--- src/rtl/fact_pkg.sv ---
// Shared types and constants for the memory-mapped factorial accelerator.
package fact_pkg;

  // Control FSM states
  typedef enum logic [1:0] {
    StIdle = 2'd0,
    StLoad = 2'd1,
    StMult = 2'd2,
    StDone = 2'd3
  } fact_state_e;

  // Word offsets within the accelerator window (alu_out[3:2])
  localparam logic [1:0] OFF_N      = 2'd0;
  localparam logic [1:0] OFF_GO     = 2'd1;
  localparam logic [1:0] OFF_STATUS = 2'd2;
  localparam logic [1:0] OFF_RESULT = 2'd3;

  // Largest N whose factorial still fits in 32 bits
  localparam int unsigned MaxNDefault = 12;

  // Busy covers every state in which a run is in flight
  function automatic logic state_busy(input fact_state_e st);
    return (st == StLoad) || (st == StMult);
  endfunction

endpackage

--- src/rtl/fact_dp.sv ---
// Factorial datapath: down-counter, running product and the two compare flags
// the control FSM branches on.
module fact_dp
  import fact_pkg::*;
#(
  parameter int unsigned NW    = 4,
  parameter int unsigned MAX_N = MaxNDefault
) (
  input  logic          clk_i,
  input  logic          rst_ni,
  input  logic          load_i,     // cnt <= n, prod <= 1
  input  logic          step_i,     // prod <= prod * cnt, cnt <= cnt - 1
  input  logic [NW-1:0] n_i,
  output logic [31:0]   prod_o,
  output logic          cnt_le1_o,
  output logic          n_gt_max_o
);

  logic [NW-1:0] cnt_q, cnt_d;
  logic [31:0]   prod_q, prod_d;
  logic [31:0]   cnt_ext;
  logic [31:0]   n_ext;

  assign cnt_ext = {{(32-NW){1'b0}}, cnt_q};
  assign n_ext   = {{(32-NW){1'b0}}, n_i};

  // Next-state: load wins over step; otherwise hold
  always_comb begin
    cnt_d  = cnt_q;
    prod_d = prod_q;
    if (load_i) begin
      cnt_d  = n_i;
      prod_d = 32'd1;
    end else if (step_i) begin
      cnt_d  = cnt_q - NW'(1);
      prod_d = prod_q * cnt_ext;  // keep only the low 32 bits
    end
  end

  // Datapath registers; reset clears any partial product
  always_ff @(posedge clk_i or negedge rst_ni) begin
    if (!rst_ni) begin
      cnt_q  <= '0;
      prod_q <= '0;
    end else begin
      cnt_q  <= cnt_d;
      prod_q <= prod_d;
    end
  end

  // Compare flags seen by the FSM on the same cycle
  always_comb begin
    cnt_le1_o  = (cnt_q <= NW'(1));
    n_gt_max_o = (n_ext > MAX_N);
  end

  assign prod_o = prod_q;

endmodule

--- src/rtl/fact_accel.sv ---
// Memory-mapped iterative factorial accelerator on the core's data-memory port.
// Software writes N, writes GO, polls STATUS and then reads RESULT.
module fact_accel
  import fact_pkg::*;
#(
  parameter int unsigned NW    = 4,
  parameter int unsigned MAX_N = MaxNDefault
) (
  input  logic        clk,
  input  logic        rst,    // active-low, asynchronous
  input  logic        cs,
  input  logic        we,
  input  logic [1:0]  a,
  input  logic [31:0] wd,
  output logic [31:0] rd
);

  fact_state_e   state_q;
  logic [NW-1:0] n_q;
  logic [31:0]   result_q;
  logic          done_q;
  logic          err_q;

  logic          wr_en;
  logic          n_wr;
  logic          go_wr;
  logic          busy;
  logic          dp_load;
  logic          dp_step;
  logic [31:0]   prod;
  logic          cnt_le1;
  logic          n_gt_max;
  logic          unused_wd;

  // Bus decode: writes only take effect while selected
  always_comb begin
    wr_en   = cs && we;
    n_wr    = wr_en && (a == OFF_N);
    go_wr   = wr_en && (a == OFF_GO) && wd[0];
    busy    = state_busy(state_q);
    dp_load = (state_q == StLoad);
    dp_step = (state_q == StMult) && !cnt_le1;
  end

  // Upper write-data bits are not stored anywhere
  assign unused_wd = ^wd;

  // N register: writable at any time; a run uses the copy taken in LOAD
  always_ff @(posedge clk or negedge rst) begin
    if (!rst) begin
      n_q <= '0;
    end else if (n_wr) begin
      n_q <= wd[NW-1:0];
    end
  end

  // Control FSM with registered done/err/result
  always_ff @(posedge clk or negedge rst) begin
    if (!rst) begin
      state_q  <= StIdle;
      done_q   <= 1'b0;
      err_q    <= 1'b0;
      result_q <= '0;
    end else begin
      unique case (state_q)
        StIdle, StDone: begin
          if (go_wr) begin
            state_q <= StLoad;
            done_q  <= 1'b0;
            err_q   <= 1'b0;
          end
        end
        StLoad: begin
          if (n_gt_max) begin
            state_q  <= StDone;
            err_q    <= 1'b1;
            done_q   <= 1'b1;
            result_q <= '0;
          end else begin
            state_q <= StMult;
          end
        end
        StMult: begin
          if (cnt_le1) begin
            state_q  <= StDone;
            done_q   <= 1'b1;
            result_q <= prod;
          end
        end
        default: state_q <= StIdle;
      endcase
    end
  end

  fact_dp #(
    .NW    (NW),
    .MAX_N (MAX_N)
  ) u_dp (
    .clk_i      (clk),
    .rst_ni     (rst),
    .load_i     (dp_load),
    .step_i     (dp_step),
    .n_i        (n_q),
    .prod_o     (prod),
    .cnt_le1_o  (cnt_le1),
    .n_gt_max_o (n_gt_max)
  );

  // Combinational read mux; zero when not selected
  always_comb begin
    rd = '0;
    if (cs) begin
      unique case (a)
        OFF_N:      rd = {{(32-NW){1'b0}}, n_q};
        OFF_GO:     rd = {31'b0, busy};
        OFF_STATUS: rd = {30'b0, err_q, done_q};
        OFF_RESULT: rd = result_q;
        default:    rd = '0;
      endcase
    end
  end

endmodule

--- config.mk ---
export PLATFORM = ihp-sg13g2
export DESIGN_NAME = fact_accel
export DESIGN_NICKNAME = d
export VERILOG_FILES = /design/src/rtl/fact_pkg.sv /design/src/rtl/fact_dp.sv /design/src/rtl/fact_accel.sv
export SDC_FILE = /design/constraint.sdc
export NUM_CORES = 1
export LEC_CHECK = 0
export ABC_AREA = 1
export BUFFER_PORTS_ARGS = -buffer_cell sg13g2_buf_2
export CAP_MARGIN = 20
export CORE_MARGIN = 20
export CORE_UTILIZATION = 62
export DETAILED_ROUTE_END_ITERATION = 16
export PLACE_DENSITY = 0.88
export SLEW_MARGIN = 5
export SYNTH_ARGS = -nofsm -noshare
export SYNTH_HDL_FRONTEND = slang
export SYNTH_HIERARCHICAL = 1
export SYNTH_SLANG_ARGS = --single-unit
--- constraint.sdc ---
create_clock -name clk -period 2.8 [get_ports clk]
set_clock_uncertainty 0.05 [all_clocks]
set_input_delay 0 -clock clk [delete_from_list [all_inputs] [get_ports clk]]
set_output_delay 0 -clock clk [all_outputs]
set_load 0.05 [all_outputs]
==> Word-level counts from Yosys, hierarchy flattened <==
Cells that the tools add are included.
{ "classes": {"n_eq_ne": 9, "reduce_logical": 17, "mux": 18, "addsub": 1, "mul": 1, "magnitude_cmp": 2} }
{ "op_table": {"columns": ["op", "count"], "rows": [
  ["32-bit two-way mux", 5],
  ["32-bit case mux with 4 select lines", 1],
  ["32-bit case mux with 2 select lines", 1],
  ["32-bit by 4-bit multiplier with 32-bit output", 1],
  ["3-bit AND reduction", 3],
  ["2-bit == test, second input constant", 4],
  ["4-bit two-way mux", 2],
  ["2-bit case mux with 3 select lines", 1],
  ["2-bit nonzero test", 3],
  ["1-bit logical AND", 5],
  ["2-bit by 1-bit == test with 1-bit output, second input constant", 2],
  ["4-bit > comparator, second input constant", 1],
  ["4-bit by 1-bit <= comparator with 1-bit output, second input constant", 1],
  ["2-bit logical NOT", 2],
  ["1-bit two-way mux", 4],
  ["2-bit two-way mux", 2],
  ["2-bit inequality test, second input constant", 2],
  ["4-bit by 1-bit subtractor with 4-bit output, second input constant", 1],
  ["1-bit case mux with 3 select lines", 1],
  ["2-bit by 1-bit inequality test with 1-bit output, second input constant", 1],
  ["1-bit case mux with 2 select lines", 1],
  ["2-bit AND reduction", 1],
  ["2-bit OR reduction", 1],
  ["1-bit logical NOT", 1],
  ["1-bit logical OR", 1]
]} }
{ "word_totals": {"input_bits": 38, "reg_bits": 76, "output_inout_bits": 32} }

==> Longest topological paths before layout <==
{ "logic_depth": {"ltp_word": 5, "mapped_depth": 41, "depth_no_buf": 40} }

==> Modules after synthesis <==
Netlist, hierarchy kept.
{ "modules_own_cells": {"columns": ["module", "area_each_um2", "cells_each", "n_inst"], "rows": [
  ["fact_dp", 9293.1, 884, 1],
  ["fact_accel", 3534.5, 228, 1]
]} }

==> Worst setup path after synthesis <==
No wires, ideal clock.
{ "synth_timing": {"kind": "reg2reg", "start": "register u_dp.cnt_q[2]", "end": "register u_dp.prod_q[30] (netlist: u_dp/prod_o[30])", "path_stages_with_launch": 34, "n_path_buf": 1, "required_time_ns": 2.632, "setup_ns": 0.118, "setup_slack_ns": 0.434, "synth_period_minus_slack_ns": 2.366, "t_arrival_ns": 2.198, "cell_sequence": "dfrbpq_1 > buf_8 > nand2_1 > xnor2_1 > nor2_1 > a21oi_1 > xnor2_1 > xor2_1 > nand2b_1 > and2_1 > nand3_1 > nand2_2 > nand3_1 > nand2_2 > nand2_2 > nand2_2 > nand2_2 > nand2_2 > nand2_2 > nand2_2 > nand2_2 > nand2_2 > nand2_2 > nand2_2 > nand2_2 > nand2_2 > nand2_2 > nand2_2 > nand2_2 > nand2_2 > nand2_2 > nand3_1 > nand3_1 > nand2_1"} }
{ "synth_between": {"elab_chain_cells": 4} }
{ "synth_lines": {"columns": ["element", "line", "rtl"], "rows": [
  ["from (decl)", "fact_dp.sv:19", "logic [NW-1:0] cnt_q, cnt_d;"],
  ["from (signal assigned)", "fact_dp.sv:46", "cnt_q <= cnt_d;"],
  ["branches (longest 4 deep; another with 32-bit by 4-bit multiplier with 32-bit output)", null, null],
  ["to (signal assigned)", "fact_dp.sv:47", "prod_q <= prod_d;"],
  ["to (decl)", "fact_dp.sv:20", "logic [31:0] prod_q, prod_d;"]
]} }
Several ways; the timed one is not identified. The select of a mux whose other input is x is not followed.
A chain may end at the register's enable or synchronous reset.

==> Worst setup path after layout <==
{ "layout_timing": {"start": "register u_dp.prod_q[1] (netlist: u_dp/prod_o[1])", "end": "register u_dp.prod_q[30] (netlist: u_dp/prod_o[30])"} }
{ "layout_between": {"elab_chain_cells": 3} }
{ "layout_lines": {"columns": ["element", "line", "rtl"], "rows": [
  ["32-bit by 4-bit multiplier with 32-bit output", "fact_dp.sv:36", "prod_d = prod_q * cnt_ext;"],
  ["32-bit two-way mux", "fact_dp.sv:34", "end else if (step_i) begin"],
  ["32-bit two-way mux", "fact_dp.sv:31", "if (load_i) begin"]
]} }
No other way between the ends. The select of a mux whose other input is x is not followed.

==> impl_metrics.yaml <==
run_status:
  status: "complete, but fails checks"
  violations: "max-fanout violations"
logic_synthesis:
  synth_comb_area_leader: "simple AND/OR/NAND/NOR gates"
  syn_nets: 1150
  yosysWarnings: 4
  synthCells: 1112
  yosysMostFrequentCell: "nand2_1"
  yosysTopAreaCellShare_pct: 29.0
  avgSynthCellArea_um2: 11.5
  syn_area_um2: 12800
  synth-seq-cells: 76
  synth_cell_types: 32
  synth_top_area_cell: "dfrbpq_1"
  synth-simple-area-share_pct: 35.4
  yosys-top-cells-count: "nand2_1, nor2_1, inv_1"
  synth_compound_area_share_pct: 10.7
  synth_xor_xnor_area_share_pct: 14.1
  dominantRegCellSynth: "dfrbpq_1"
  synthMuxAreaShare_pct: 0.566
  yosysSeqAreaShare_pct: 29.0
  synth_area_leaders: "dfrbpq_1, nand2_1, nor2_1, xnor2_1, inv_1"
die:
  fp.dieW_um: 184
  die_area_um2: 33800
  initial_core_util_pct: 63.9
  core_area_um2: 20100
  io_pins: 70
  die_h_um: 184
  n_tap_cell: 0
  rows: 37
placed_design:
  place_congestion: 0.470
  portBuffers: 41
  place_ws_ns: 0.0768
  place_hpwl_um: 18400
  placed_cells_incl_taps: 1178
sta:
  tightestPinTransition_ns: 0.288
  setup_viol: 0
  slew_headroom_pct: 88.5
  fin_crit_ns: 2.68
  fin_ws_ns: 0.123
  fmax_mhz: 374
  period_share_pct: 95.6
  rsz0062_at_grt: "yes"
  drv_slew: 0
  hold-worst-slack_ns: 0.0594
  final_hold_viol_count: 0
  drv_fanout: 1
critical_path:
  cpPeakStageDelay_ns: 0.22
  start_kind: "register"
  worstPathRequired_ns: 2.93
  worstSetupEndpointType: "register"
  crit_slowest_cell: "dfrbpq_2"
  worst_path_most_repeated_cell: "nand2_2"
  critPathMaxFanout: 5
  crit_type: "reg2reg"
  cp.arrival_ns: 2.81
clocking:
  h-tree-depth: 4
  cts.clk_slew.worst_paths_ns: 0.03
  clk_latency_ns: 0.30
  cts_root_buf: "buf_8"
  cts_tree: "done"
  numCtsBuffers: 17
  clockBufferDepth: 2
  numClockSinks: 76
pwr:
  leakage_nw: 439
  vdd_ir_drop_max_mv: 21.0
  powerDensity_nw_per_um2: 448
global_route:
  grt_overflow: 0
  track_usage_pct: 9.86
  grt_pass1_vias: 6760
  antenna_found_initial: 0
  grt_max_degree: 17
  grt_pass1_wl_um: 39600
finish:
  fin_cells: 1236
  nNetsFinal: 1272
  num-fill-cells: 949
  post-route-util_pct: 71.9
  syn_to_final_growth_pct: 12.5
  drive_above_1_share_pct: 11.7
  antennaDiodeCount: 0
flow_run:
  cap_violations: 0
route:
  dr.pass1.iters: 5
  wl_per_cell_um: 20.2
  drt_iter0_markers: 421
  antenna_left: 0
  drc: 0
  vias: 7239
  vias_per_cell: 5.86
  drt_wl_total_um: 25000
hold_path:
  hold_class: "in2reg"
-- kinds of logic (layout without fill, tap and decap cells) --
kind of cell / Yosys count / after routing
AO/OA/AOI/OAI: 147 / 147
XOR/XNOR: 125 / 125
buffers and inverters: 196 / 320
flip-flops: 76 / 76
multiplexers: 4 / 4
AND/OR/NAND/NOR: 564 / 564
-- state kept, by name, summed over array words and instances (netlist names) --
register	cells
done_q	1
err_q	1
n_q	4
result_q	32
state_q	2
u_dp/cnt_q	4
u_dp/prod_o	32
-- final cells by class --
cell class / count / area, um^2 / share of cell area, %
clock buffer: 17 / 749 / 5.19
clock inverter: 4 / 21.8 / 0.151
inverter: 160 / 882 / 6.11
multi-input combinational: 840 / 7830 / 54.3
sequential: 76 / 3740 / 25.9
timing repair buffer: 139 / 1210 / 8.40
-- critical path: cells and delay by family (launching register included) --
kind                   cells  cell delay, ns
AO/OA/AOI/OAI              1            0.12
buffers and inverters      1            0.09
flip-flops                 1            0.22
AND/OR/NAND/NOR           33            2.08
-- power breakdown --
group / internal (mW) / switching [mW] / total [mW]
registers: 1.97 / 0.220 / 2.19
clock network: 0.858 / 0.369 / 1.23
logic: 1.13 / 1.93 / 3.05
-- metal layers --
metal | global-route usage (%) | up-vias | wire (um)
Metal5 | 0 | - | 1
Metal4 | 0.134 | 2 | 1330
Metal3 | 15.0 | 245 | 10400
Metal2 | 25.6 | 3254 | 13300
Metal1 | - | 3738 | -
-- layout by cell type (no fill, tap or decap), drive strengths merged, types with 2 or more instances in the layout --
| cell type | count |
|---|---|
| inv | 164 |
| nor2b | 11 |
| o21ai | 82 |
| a21oi | 52 |
| and2 | 8 |
| nand3 | 76 |
| nor2 | 181 |
| xor2 | 57 |
| nand2b | 14 |
| dlygate4sd3 | 11 |
| a22oi | 8 |
| a21o | 4 |
| buf | 145 |
| xnor2 | 68 |
| nand3b | 2 |
| dfrbpq | 76 |
| nand2 | 263 |
| nor3 | 5 |
| nand4 | 3 |
| mux2 | 4 |
-- metrics by stage --
stage | power [mW] | TNS, ns | instance area [um^2]
floorplan | 4.50 | 0 | 12800
CTS | 6.32 | 0 | 14200
detailed placement | 5.05 | 0 | 13200
finish | 6.47 | 0 | 14400
global route | 6.88 | -0.559 | 14400
global placement | 4.95 | 0 | 13200
-- what timing repair did --
| item | CTS | global route |
|---|---|---|
| hold buffers | 11 | 0 |
| hold endpoints to repair | 8 | 0 |
| setup buffers | 0 | 26 |
| setup endpoints to repair | 0 | 7 |
| gates resized for setup | 0 | 21 |
-- worst paths after layout --
path                       slack, ns  cells after the start                  startpoint                           to
max                             0.12                     35  u_dp/prod_o[1]$_DFFE_PN0P_  u_dp/prod_o[30]$_DFFE_PN0P_
min                             0.06                      5                        a[1]            err_q$_DFFE_PN0P_
max reg2reg                     0.12                     35  u_dp/prod_o[1]$_DFFE_PN0P_  u_dp/prod_o[30]$_DFFE_PN0P_
min reg2reg                     0.25                      2     result_q[8]$_DFFE_PN0P_      result_q[8]$_DFFE_PN0P_
max in group asynchronous       1.50                      6                         rst     result_q[26]$_DFFE_PN0P_
min in group asynchronous       0.22                      2                         rst  u_dp/prod_o[16]$_DFFE_PN0P_
Power figures use the tool's default switching activity.
